### src/rtl/device_bus_initiator.sv
`timescale 1ns/1ps
`default_nettype none
// ============================================================================
// Module   : device_bus_initiator
// Brief    : Queued host-side initiator for the simple device bus; one
//            transaction outstanding, timeout-to-error, stray rvalid flag.
// Revision : 1.0 - initial release
// ============================================================================
module device_bus_initiator #(
    parameter int unsigned AddrWidth     = 32,
    parameter int unsigned DataWidth     = 32,
    parameter int unsigned CmdDepth      = 4,
    parameter int unsigned TimeoutCycles = 16
) (
    input  logic                 clk_i,
    input  logic                 rst_ni,
    input  logic                 cmd_valid_i,
    output logic                 cmd_ready_o,
    input  logic                 cmd_we_i,
    input  logic [AddrWidth-1:0] cmd_addr_i,
    input  logic [3:0]           cmd_be_i,
    input  logic [DataWidth-1:0] cmd_wdata_i,
    output logic                 rsp_valid_o,
    input  logic                 rsp_ready_i,
    output logic [DataWidth-1:0] rsp_rdata_o,
    output logic                 rsp_err_o,
    output logic                 device_req_o,
    output logic [AddrWidth-1:0] device_addr_o,
    output logic                 device_we_o,
    output logic [3:0]           device_be_o,
    output logic [DataWidth-1:0] device_wdata_o,
    input  logic                 device_rvalid_i,
    input  logic [DataWidth-1:0] device_rdata_i,
    output logic                 busy_o,
    output logic                 stray_o
);
    localparam int unsigned PTR_W = $clog2(CmdDepth);
    localparam int unsigned TMR_W = $clog2(TimeoutCycles);
    localparam logic [TMR_W-1:0] TMR_LAST = TMR_W'(TimeoutCycles - 1);
    localparam logic [PTR_W:0]   CNT_FULL = (PTR_W + 1)'(CmdDepth);

    typedef struct packed {
        logic                 we;
        logic [AddrWidth-1:0] addr;
        logic [3:0]           be;
        logic [DataWidth-1:0] wdata;
    } cmd_t;

    typedef enum logic [1:0] {
        ST_IDLE = 2'd0,
        ST_REQ  = 2'd1,
        ST_WAIT = 2'd2,
        ST_RSP  = 2'd3
    } state_e;

    cmd_t                 fifo_mem [CmdDepth];
    cmd_t                 cmd_in;
    logic [PTR_W-1:0]     wr_ptr_q, wr_ptr_d, rd_ptr_q, rd_ptr_d;
    logic [PTR_W:0]       count_q, count_d;
    state_e               state_q, state_d;
    logic [TMR_W-1:0]     timer_q, timer_d;
    cmd_t                 dev_q, dev_d;
    logic                 req_q, req_d;
    logic                 rsp_valid_q, rsp_valid_d;
    logic                 rsp_err_q, rsp_err_d;
    logic [DataWidth-1:0] rsp_rdata_q, rsp_rdata_d;
    logic                 stray_q, stray_d;
    logic                 fifo_full, fifo_empty, push, pop;

    assign cmd_in     = {cmd_we_i, cmd_addr_i, cmd_be_i, cmd_wdata_i};
    // Full is judged on the registered count, so a same-cycle pop never frees a slot.
    assign fifo_full  = (count_q == CNT_FULL);
    assign fifo_empty = (count_q == '0);
    assign push       = cmd_valid_i && !fifo_full;

    always_comb begin
        state_d     = state_q;
        timer_d     = timer_q;
        dev_d       = dev_q;
        rsp_rdata_d = rsp_rdata_q;
        rsp_err_d   = rsp_err_q;
        pop         = 1'b0;

        case (state_q)
            ST_IDLE: begin
                if (!fifo_empty) begin
                    pop     = 1'b1;
                    state_d = ST_REQ;
                end
            end
            ST_REQ: begin
                timer_d = '0;
                state_d = ST_WAIT;
            end
            ST_WAIT: begin
                if (device_rvalid_i) begin
                    rsp_rdata_d = dev_q.we ? '0 : device_rdata_i;
                    rsp_err_d   = 1'b0;
                    state_d     = ST_RSP;
                end else if (timer_q == TMR_LAST) begin
                    rsp_rdata_d = '0;
                    rsp_err_d   = 1'b1;
                    state_d     = ST_RSP;
                end else begin
                    timer_d = timer_q + 1'b1;
                end
            end
            ST_RSP: begin
                if (rsp_ready_i) begin
                    if (!fifo_empty) begin
                        pop     = 1'b1;
                        state_d = ST_REQ;
                    end else begin
                        state_d = ST_IDLE;
                    end
                end
            end
            default: state_d = ST_IDLE;
        endcase

        if (pop) begin
            dev_d = fifo_mem[rd_ptr_q];
        end

        req_d       = (state_d == ST_REQ);
        rsp_valid_d = (state_d == ST_RSP);
        stray_d     = stray_q || (device_rvalid_i && (state_q != ST_WAIT));

        wr_ptr_d = push ? wr_ptr_q + 1'b1 : wr_ptr_q;
        rd_ptr_d = pop  ? rd_ptr_q + 1'b1 : rd_ptr_q;
        case ({push, pop})
            2'b10:   count_d = count_q + 1'b1;
            2'b01:   count_d = count_q - 1'b1;
            default: count_d = count_q;
        endcase
    end

    // Storage needs no reset: the pointers alone define what is valid.
    always_ff @(posedge clk_i) begin
        if (push) begin
            fifo_mem[wr_ptr_q] <= cmd_in;
        end
    end

    always_ff @(posedge clk_i or negedge rst_ni) begin
        if (!rst_ni) begin
            state_q     <= ST_IDLE;
            timer_q     <= '0;
            dev_q       <= '0;
            req_q       <= 1'b0;
            rsp_valid_q <= 1'b0;
            rsp_err_q   <= 1'b0;
            rsp_rdata_q <= '0;
            stray_q     <= 1'b0;
            wr_ptr_q    <= '0;
            rd_ptr_q    <= '0;
            count_q     <= '0;
        end else begin
            state_q     <= state_d;
            timer_q     <= timer_d;
            dev_q       <= dev_d;
            req_q       <= req_d;
            rsp_valid_q <= rsp_valid_d;
            rsp_err_q   <= rsp_err_d;
            rsp_rdata_q <= rsp_rdata_d;
            stray_q     <= stray_d;
            wr_ptr_q    <= wr_ptr_d;
            rd_ptr_q    <= rd_ptr_d;
            count_q     <= count_d;
        end
    end

    assign cmd_ready_o    = !fifo_full;
    assign rsp_valid_o    = rsp_valid_q;
    assign rsp_rdata_o    = rsp_rdata_q;
    assign rsp_err_o      = rsp_err_q;
    assign device_req_o   = req_q;
    assign device_addr_o  = dev_q.addr;
    assign device_we_o    = dev_q.we;
    assign device_be_o    = dev_q.be;
    assign device_wdata_o = dev_q.wdata;
    assign busy_o         = (state_q != ST_IDLE) || !fifo_empty;
    assign stray_o        = stray_q;

endmodule
`default_nettype wire

### config.mk
export PLATFORM = asap7
export DESIGN_NAME = device_bus_initiator
export DESIGN_NICKNAME = d
export VERILOG_FILES = /design/src/rtl/device_bus_initiator.sv
export SDC_FILE = /design/constraint.sdc
export NUM_CORES = 1
export LEC_CHECK = 0
export ABC_AREA = 0
export BUFFER_PORTS_ARGS = -buffer_cell BUFx4_ASAP7_75t_R
export CORE_UTILIZATION = 64
export CORNER = BC
export CTS_CLUSTER_DIAMETER = 50
export DETAILED_ROUTE_END_ITERATION = 10
export GPL_TIMING_DRIVEN = 0
export PLACE_DENSITY = 0.9
export SLEW_MARGIN = 40
export SYNTH_ARGS = -nofsm -noshare
export SYNTH_HDL_FRONTEND = slang
export SYNTH_SLANG_ARGS = --single-unit
export TNS_END_PERCENT = 10
### constraint.sdc
# times in ps, capacitances in fF
create_clock -name clk_i -period 630 [get_ports clk_i]
set_clock_uncertainty 15 [all_clocks]
set_input_delay 0 -clock clk_i [delete_from_list [all_inputs] [get_ports clk_i]]
set_output_delay 0 -clock clk_i [all_outputs]
set_load 1 [all_outputs]
==> flow_summary.yaml, run 1 <==
cells_and_area:
  final_cell_mix: "BUFx2 (843), AO21x1 (310), NOR2x1 (278), DFFHQNx1 (276), INVx1 (262)"
  nNetsFinal: 3134
  regArea_um2: 125
  fill_cells: 1117
  diodes: 0
  syn2layout_area_growth_pct: 39.2
  drive_above_1_share_pct: 46.8
  multi_input_area_um2: 102
  final_common_cell: "BUFx2"
drt:
  viasPerCell: 7.36
  dr.pass1.iters: 4
  totalWireLength_um: 8350
  vias: 23600
  wire_per_inst_um: 2.60
  drtAntennaViolNets: 0
  drt_iter0_markers: 626
  drc: 0
yosys:
  synth_simple_gate_area_share_pct: 19.2
  synth_top_cell_by_area: "DFFHQNx1"
  syn_area_um2: 253
  netlist_top_cells_area: "DFFHQNx1 (32%), DFFASRHQNx1 (18%), AO21x1 (11%), NOR2x1 (9.6%), OA211x2 (6.4%)"
  synth-seq-cells: 394
  ys_async_sr_fraction_pct: 29.9
  ys_warn_count: 1
  synth_compound_area_share_pct: 20.6
  seq_area_frac_synth_pct: 49.4
  synth_adder_area_share_pct: 0
  synth_comb_area_leader: "compound AO/OA/AOI/OAI gates"
  yosys_most_used_dff: "DFFHQNx1"
  synth_area_per_cell_um2: 0.135
  synthDistinctLibCells: 35
  synth_cells: 1878
  yosys.area_share.xor_xnor_pct: 0.385
  post-synth-top-area-fraction_pct: 31.8
cts:
  insertion_delay_ps: 77
  cts_tree: "done"
  cts_buffer_depth: 3
  clock_sink_count: 394
  htreeDepth: 2
  cts_made_buffers: 43
  clk_pin_slew_worst_paths_ps: 13
  clock-root-buffer: "BUFx4"
global_routing:
  grt_max_degree: 47
  grt_use_total_pct: 17.7
  grt_pass1_wl_um: 10900
  grt_pass1_vias: 20400
  grt_remaining_overflow: 0
sta:
  finalSetupTns_ps: 0
  finalSetupViolations: 0
  hold_viol: 0
  tightestPinTransition_ps: 110
  rsz0062_at_grt: "false"
  clock.fmax_ghz: 3.93
  fin_crit_sh_pct: 40.4
  slew_headroom_pct: 65.5
  finalMaxSlewViolations: 0
  fin_crit_ps: 255
  hold_slack_ps: 3.71
power_and_ir_drop:
  ir_drop_v: 0.00609
  leakage_uw: 0.206
  power_density_mw_per_mm2: 16800
worst_setup_path:
  path_class: "flop to flop"
  cpMaxStageDelayCell: "DFFASRHQNx1"
  crit_chain: "OR4x1, NAND2x1, AND2x2, BUFx3, AND3x1, BUFx2, AO21x1, BUFx2"
  crit_path_start_kind: "flop"
  critPathMaxFanout: 10
  end_kind: "flop"
  crit_top_cell: "BUFx2"
  r2r_slack_ps: 375
  arrival_ps: 301
  crit_required_ps: 676
  worst_path_largest_cell_delay_ps: 57
place:
  dp_hpwl_um: 4070
  port_buffers: 212
  gp_congestion: 0.591
floorplan:
  core_area_um2: 392
  die-area_um2: 480
  fp.dieW_um: 21.9
  die_h_um: 21.9
  start_util_pct: 64.7
  row_count: 73
  boundaryPins: 213
status:
  status: "complete, no violations"
flow_run:
  cap_viol_max_count: 0
min_path:
  hold_path_class: "input port to flop"
## cell families after synthesis
group	after synthesis
AO/OA/AOI/OAI	534
XOR/XNOR	6
buffers and inverters	393
flip-flops	394
other	1
AND/OR/NAND/NOR	550
## cell usage after synthesis (2+ instances only)
cell type      n
AND2x2         7
AND3x1        35
AND3x4         2
AND4x2         2
AO21x1       310
AO32x1         2
BUFx12f       14
BUFx2         52
BUFx3         32
BUFx4f        10
BUFx6f        24
DFFASRHQNx1  118
DFFHQNx1     276
INVx1        260
NAND2x1      144
NOR2x1       278
OA211x2      140
OA21x2        72
OAI21x1        6
OR3x1         74
OR4x1          2
XNOR2x2        5
## cell type report
class | count | share of cell area (%)
Sequential cell | 394 | 35.5
Multi-Input combinational cell | 1090 | 28.9
Timing Repair Buffer | 988 | 22.3
Buffer | 132 | 4.23
Inverter | 261 | 3.24
Clock buffer | 76 | 3.14
Tie cell | 118 | 1.46
Tap cell | 146 | 1.21
Clock inverter | 4 | 0.0620
## path summary, 6_finish.rpt
path,from,end,cells after the start
setup / recovery,timer_q[2],rsp_rdata_o[13],8
hold / removal,cmd_wdata_i[21],fifo_mem[2][21],8
setup reg to reg,timer_q[2],rsp_rdata_o[13],8
hold reg to reg,stray_o,stray_o,1
max in group asynchronous,rst_ni,device_addr_o[9],9
min in group asynchronous,rst_ni,count_q[2],8
## routing by layer
metal	wire length, um	vias to the layer above	share of wire (%)	global-route usage (%)
M7	0	-	0	0
M6	4	0	0.048	0
M5	362	2	4.3	4.81
M4	1290	386	15	4.71
M3	4370	2724	52	39.5
M2	2320	12200	28	37.1
M1	-	8262	-	-
## repair_timing
item / in CTS / in global routing
hold buffers: 489 / 285
setup buffers: 0 / 0
endpoints found under the hold margin: 442 / 101
resized for setup: 0 / 0
## power breakdown
part | leakage, uW | switching (uW) | internal (uW)
Combinational | 0.140 | 1370 | 1620
Clock | 0.00936 | 352 | 434
Sequential | 0.0566 | 353 | 1790
## state kept, by name (all words and copies together), names as in the netlist, 2 cells and up
name	cells
count_q	3
device_addr_o	32
device_be_o	4
device_wdata_o	32
fifo_mem	276
rd_ptr_q	2
rsp_rdata_o	32
state_q	2
timer_q	4
wr_ptr_q	2
## through the flow
| step | total power, uW | worst slack (ps) | std cells | area, um2 | util, % |
|---|---|---|---|---|---|
| 2_1_floorplan | 4160 | 423 | 1995 | 259 | - |
| 3_3_place_gp | 4650 | 409 | 2353 | 284 | 72.6 |
| 3_5_place_dp | 4700 | 407 | 2355 | 285 | 72.8 |
| 4_1_cts | 5640 | 395 | 2924 | 332 | 84.8 |
| 5_1_grt | 6020 | 374 | 3209 | 353 | 90.1 |
| 6_report | 5920 | 375 | 3209 | 353 | 90.1 |
## critical path: cells and delay by family (launching register included)
kind | cells | cell delay [ps]
buffers and inverters | 3 | 51
AO/OA/AOI/OAI | 1 | 11
flip-flops | 1 | 57
AND/OR/NAND/NOR | 4 | 103
(Power assumes the default switching activity.)
==> run 2, diff against run 1 <==
--- a/config.mk
+++ b/config.mk
@@ -7,12 +7,12 @@
 export LEC_CHECK = 0
 export ABC_AREA = 0
 export BUFFER_PORTS_ARGS = -buffer_cell BUFx4_ASAP7_75t_R
-export CORE_UTILIZATION = 64
+export CORE_UTILIZATION = 53
 export CORNER = BC
 export CTS_CLUSTER_DIAMETER = 50
 export DETAILED_ROUTE_END_ITERATION = 10
 export GPL_TIMING_DRIVEN = 0
-export PLACE_DENSITY = 0.9
+export PLACE_DENSITY = 0.81
 export SLEW_MARGIN = 40
 export SYNTH_ARGS = -nofsm -noshare
 export SYNTH_HDL_FRONTEND = slang
==> constraint.sdc (replaced) <==
# times in ps, capacitances in fF
create_clock -name clk_i -period 230 [get_ports clk_i]
set_clock_uncertainty 15 [all_clocks]
set_input_delay 0 -clock clk_i [delete_from_list [all_inputs] [get_ports clk_i]]
set_output_delay 0 -clock clk_i [all_outputs]
set_load 1 [all_outputs]
==> run 2 against run 1 <==
Net effect: power grew to 2.6 times the previous value; sequential share of layout area grew 1.4 points; wire length fell by 15%; highest routed layer is now M5; the run now ends with setup timing unresolved; first-iteration DRC count is 31% lower; clock power increased by 140%; flip-flop and latch count unchanged; utilization decreased by 18 points; combinational power is 150% higher; critical path type unchanged; largest power group unchanged; worst hold slack got worse by 1.9 ps; sequential power rose to 2.7 times the previous value; worst setup slack worse by 380 ps.
==> flow_summary.yaml, run 2 (synthesis results as in run 1) <==
place:
  gp_congestion: 0.576
  postPlaceCellArea_um2: 286
  dp_hpwl_um: 4170
  port_buffers: 212
  dp.cells: 2369
worst_setup_path:
  arrival_ps: 268
  end_kind: "flop"
  timing.rr.start: "timer_q[2]"
  crit_path_start_kind: "flop"
  path_class: "flop to flop"
  rr_endpoint: "rsp_rdata_o[3]"
  critPathMaxFanout: 10
  crit_end: "rsp_rdata_o[3]"
  crit_required_ps: 268
  cp-startpoint: "timer_q[2]"
  r2r_cells: 6
  r2r_slack_ps: -0.7
cells_and_area:
  fill_cells: 2044
  final_common_cell: "BUFx2"
  largest_register_ffs: 276
  nNetsFinal: 2967
  syn2layout_area_growth_pct: 34.1
  diodes: 0
  drive_above_1_share_pct: 43.3
  regMostFlops: "fifo_mem"
  stdcell_count: 3035
  final_cell_mix: "BUFx2 (680), AO21x1 (310), NOR2x1 (278), DFFHQNx1 (276), INVx1 (260)"
  stdcell_area_um2: 340
sta:
  tightestPinTransition_ps: 86.0
  worst_slack_ps: -0.692
  hold_viol: 0
  fin_crit_sh_pct: 100
  clock.fmax_ghz: 4.33
  slew_headroom_pct: 73.1
  hold_slack_ps: 1.80
  finalMaxSlewViolations: 0
  finalSetupViolations: 3
  fin_crit_ps: 231
cts:
  clock_sink_count: 394
  clk_pin_slew_worst_paths_ps: 18
  cts_made_buffers: 20
  htreeDepth: 1
  clock-root-buffer: "BUFx8"
  insertion_delay_ps: 72
  cts_tree: "done"
  cts_buffer_depth: 3
flow_run:
  cap_viol_max_count: 0
floorplan:
  fp.dieW_um: 23.9
  die-area_um2: 570
  die_h_um: 23.9
  core_area_um2: 471
  start_util_pct: 53.8
  boundaryPins: 213
  row_count: 80
drt:
  dr.pass1.iters: 4
  wl_m2_um: 2300
  drtAntennaViolNets: 0
  totalWireLength_um: 7100
  wl_m4_um: 948
  drt_iter0_markers: 435
  vias: 21300
  viasPerCell: 7.03
  drc: 0
  wire_per_inst_um: 2.34
  route.m3.wl_um: 3660
global_routing:
  grt_use_total_pct: 13.5
  grt_pass1_wl_um: 9880
  grt_max_degree: 47
  grt_pass1_vias: 19000
  grt_remaining_overflow: 0
power_and_ir_drop:
  ir_drop_v: 0.0159
  pwr-share-seq_pct: 38.3
  leakage_uw: 0.198
  power_density_mw_per_mm2: 44500
  intPower_uw: 9910
  switching_power_uw: 5210
  clkPwrFrac_pct: 12.4
  combPwrFrac_pct: 49.3
  sw_frac_of_total_pct: 34.5
min_path:
  hold_path_class: "input port to flop"
status:
  status: "finished, violations left"
  violations: "setup timing"
[run 2: cell type report]
cell class	instances	area (um2)	area share, %
plain buffers	132	15.0	4.40
clock buffers	29	7.77	2.29
clock inverters	7	0.554	0.163
inverters	261	11.4	3.36
multi-input cells	1090	102	30.0
flip-flops and latches	394	125	36.8
well taps	160	4.67	1.37
tie cells	118	5.16	1.52
repair buffers	844	68.2	20.1
[run 2: power groups by stage]
stage	logic, uW	clock network (uW)	registers, uW
CTS	7250	1870	5780
global route	7720	1940	5850
global placement	6950	0	5840
floorplan	5610	0	5780
detailed placement	7020	0	5860
finish	7460	1870	5790
[run 2: repair_timing]
action                                 in CTS  in global routing
resized for setup                           0                  1
setup endpoints to repair                   0                 84
setup buffers                               0                  3
hold buffers                              483                144
endpoints found under the hold margin     440                 45
[run 2: how the worst min path moves through the flow]
stage                             from         endpoint  slack, ps  depth (start not counted)
finish              device_rdata_i[24]  rsp_rdata_o[24]          2                          8
global route        device_rdata_i[25]  rsp_rdata_o[25]         -3                          8
CTS                 device_rdata_i[11]  rsp_rdata_o[11]        -60                          3
detailed placement              rst_ni  rsp_rdata_o[21]        0.1                          1
global placement         cmd_addr_i[4]  fifo_mem[0][40]          8                          2
floorplan                       rst_ni       count_q[0]        -32                          0
[run 2: layer usage]
| metal | up-vias | GRT usage [%] | part of all wire [%] |
|---|---|---|---|
| M4 | 183 | 2.79 | 13 |
| M6 | 0 | 0 | 0 |
| M5 | 0 | 1.80 | 2.7 |
| M2 | 11400 | 30.7 | 32 |
| M3 | 1808 | 29.9 | 52 |
| M1 | 7907 | - | - |
| M7 | - | 0 | 0 |
[run 2: critical path, cell delays in order, from the launching register on]
cell,delay [ps]
DFFASRHQNx1,58
OR4x1,36
NAND2x1,18
AND2x2,23
BUFx3,22
AND3x1,22
AO21x1,14
[run 2: stage by stage]
stage	utilization, %	TNS [ps]	total power, uW	setup slack [ps]
after floorplan	-	0	11400	23.4
after global placement	60.5	0	12800	6.57
after detailed placement	60.6	0	12900	5.84
after CTS	69.8	0	14900	3.88
after global routing	72.1	-73.7	15500	-3.73
final	72.1	-1.17	15100	-0.692
==> run 3, diff against run 2 <==
--- a/config.mk
+++ b/config.mk
@@ -7,12 +7,14 @@
 export LEC_CHECK = 0
 export ABC_AREA = 0
 export BUFFER_PORTS_ARGS = -buffer_cell BUFx4_ASAP7_75t_R
+export CORE_ASPECT_RATIO = 1.75
 export CORE_UTILIZATION = 53
 export CORNER = BC
 export CTS_CLUSTER_DIAMETER = 50
 export DETAILED_ROUTE_END_ITERATION = 10
 export GPL_TIMING_DRIVEN = 0
 export PLACE_DENSITY = 0.81
+export SETUP_SLACK_MARGIN = 15.0
 export SLEW_MARGIN = 40
 export SYNTH_ARGS = -nofsm -noshare
 export SYNTH_HDL_FRONTEND = slang
==> run 3 against run 2 <==
Net effect: the flow now finishes without violations; cell count is 1.5% higher; global-route usage is 0.37 points higher; wire length is 3.7% higher; critical endpoint is now rsp_rdata_o[10]; largest cell class unchanged; highest routed layer unchanged.
==> flow_summary.yaml, run 3 (synthesis results as in run 1) <==
worst_setup_path:
  path_class: "flop to flop"
  worst_path_largest_cell_delay_ps: 52
  r2r_slack_ps: 7
  crit_required_ps: 266
  crit_chain: "OR4x1, NAND2x2, AND2x4, BUFx2, AND3x1, AO21x1"
  critPathMaxFanout: 7
  rr_endpoint: "rsp_rdata_o[10]"
  crit_path_start_kind: "flop"
  cpMaxStageDelayCell: "DFFASRHQNx1"
  crit_buf_inv: 1
  end_kind: "flop"
  crit_family: "simple AND/OR/NAND/NOR gates"
  r2r_cells: 6
  arrival_ps: 260
  timing.rr.start: "timer_q[0]"
flow_run:
  cap_viol_max_count: 0
cells_and_area:
  nNetsFinal: 2963
  drive_above_1_share_pct: 43.3
  fill_cells: 2059
  regArea_um2: 125
  diodes: 0
  multi_input_area_um2: 102
  final_common_cell: "BUFx2"
  syn2layout_area_growth_pct: 34.9
  final_cell_mix: "BUFx2 (663), AO21x1 (310), NOR2x1 (278), DFFHQNx1 (276), INVx1 (260)"
  largest_register_ffs: 276
  fin_util_pct: 72.5
  regMostFlops: "fifo_mem"
  stdcell_area_um2: 342
sta:
  tightestPinTransition_ps: 112
  clock.fmax_ghz: 4.48
  rsz0062_at_grt: "true"
  fin_crit_ps: 223
  hold_viol: 0
  worst_slack_ps: 6.76
  fin_crit_sh_pct: 97.1
  slew_headroom_pct: 65.1
  finalSetupViolations: 0
  finalMaxSlewViolations: 0
  finalSetupTns_ps: 0
status:
  status: "complete, no violations"
cts:
  insertion_delay_ps: 70
  clock-root-buffer: "BUFx8"
  cts_buffer_depth: 3
  cts_made_buffers: 18
  cts_tree: "done"
  clock_sink_count: 394
  htreeDepth: 1
  clk_pin_slew_worst_paths_ps: 18
floorplan:
  die_h_um: 30.9
  die-area_um2: 573
  row_count: 106
  boundaryPins: 213
  start_util_pct: 53.8
  core_area_um2: 471
  fp.dieW_um: 18.5
global_routing:
  grt_remaining_overflow: 0
  grt_pass1_wl_um: 10300
  grt_pass1_vias: 19400
  grt_use_total_pct: 13.8
  grt_max_degree: 47
drt:
  viasPerCell: 7.01
  drt_iter0_markers: 473
  dr.pass1.iters: 4
  drc: 0
  wire_per_inst_um: 2.39
  vias: 21600
  drtAntennaViolNets: 0
  totalWireLength_um: 7360
power_and_ir_drop:
  leakage_uw: 0.199
  power_density_mw_per_mm2: 44400
  ir_drop_v: 0.0187
min_path:
  hold_path_class: "input port to asynchronous set/reset pin"
place:
  post-place-ws_ps: 2.62
  gp_congestion: 0.562
  dp_hpwl_um: 4370
  postPlaceCellArea_um2: 287
  port_buffers: 212
## run 3: changes by cell type in the layout (fill, tap and decap cells not counted), moves of 2 or more
| cell | change |
|---|---|
| INVx2 | -3 |
| BUFx16f | -2 |
| NAND2x1 | -2 |
| INVx3 | +2 |
| NAND2x2 | +2 |
| BUFx12 | -4 |
| BUFx6f | +2 |
| AND2x4 | +2 |
| INVx5 | +4 |
| AND2x2 | -2 |
| BUFx12f | +8 |
| BUFx3 | +9 |
| BUFx2 | -17 |
| INVx4 | -3 |
## run 3: what timing repair did
item | CTS | global route
pin swaps | 0 | 6
setup buffers | 7 | 8
cloned | 0 | 7
hold endpoints to repair | 441 | 38
hold buffers | 493 | 113
gates resized for setup | 7 | 28
endpoints found under the setup margin | 316 | 248
## run 3: tightest hold or removal path: stages
cell and delay (ps):
BUFx2 10, BUFx2 11, BUFx2 11, BUFx2 11, BUFx4 16, BUFx2 12, BUFx2 35
## run 3: worst max path at each step
stage                    start            endpoint  slack, ps  cells after the start
global route        timer_q[3]     rsp_rdata_o[13]          5                      6
global placement    count_q[0]     fifo_mem[3][66]          4                      6
CTS                 state_q[0]  device_wdata_o[13]         13                      7
detailed placement  count_q[0]     fifo_mem[1][58]          3                      6
floorplan           count_q[0]     fifo_mem[0][48]         23                      6
finish              timer_q[0]     rsp_rdata_o[10]          7                      6
## run 3: metal layers
metal | vias to the layer above | wire (um) | GRT usage (%)
M6 | 0 | 0 | 0
M7 | - | 0 | 0
M2 | 11600 | 2200 | 29.0
M3 | 1881 | 4030 | 32.4
M1 | 7897 | - | -
M5 | 0 | 204 | 2.39
M4 | 178 | 927 | 2.57
## run 3: per-stage QoR
stage / instances / total power [uW] / hold slack, ps
6_report: 3081 / 15200 / 2.35
2_1_floorplan: 1995 / 11400 / -31.9
3_5_place_dp: 2421 / 12900 / -4.58
4_1_cts: 2953 / 14800 / -57.9
5_1_grt: 3081 / 15500 / 1.13
3_3_place_gp: 2419 / 12800 / 7.96
## run 3: report_power, final
part / switching, uW / internal (uW)
sequential: 908 / 4880
clock: 890 / 771
combinational: 3500 / 4220
total: 5300 / 9870
## run 3: final cells by class
type,count,share of cell area (%)
multi-input cells,1090,29.9
clock buffers,25,1.83
tie cells,118,1.51
plain buffers,132,4.67
repair buffers,842,20.1
well taps,212,1.81
inverters,261,3.35
flip-flops and latches,394,36.6
clock inverters,7,0.192
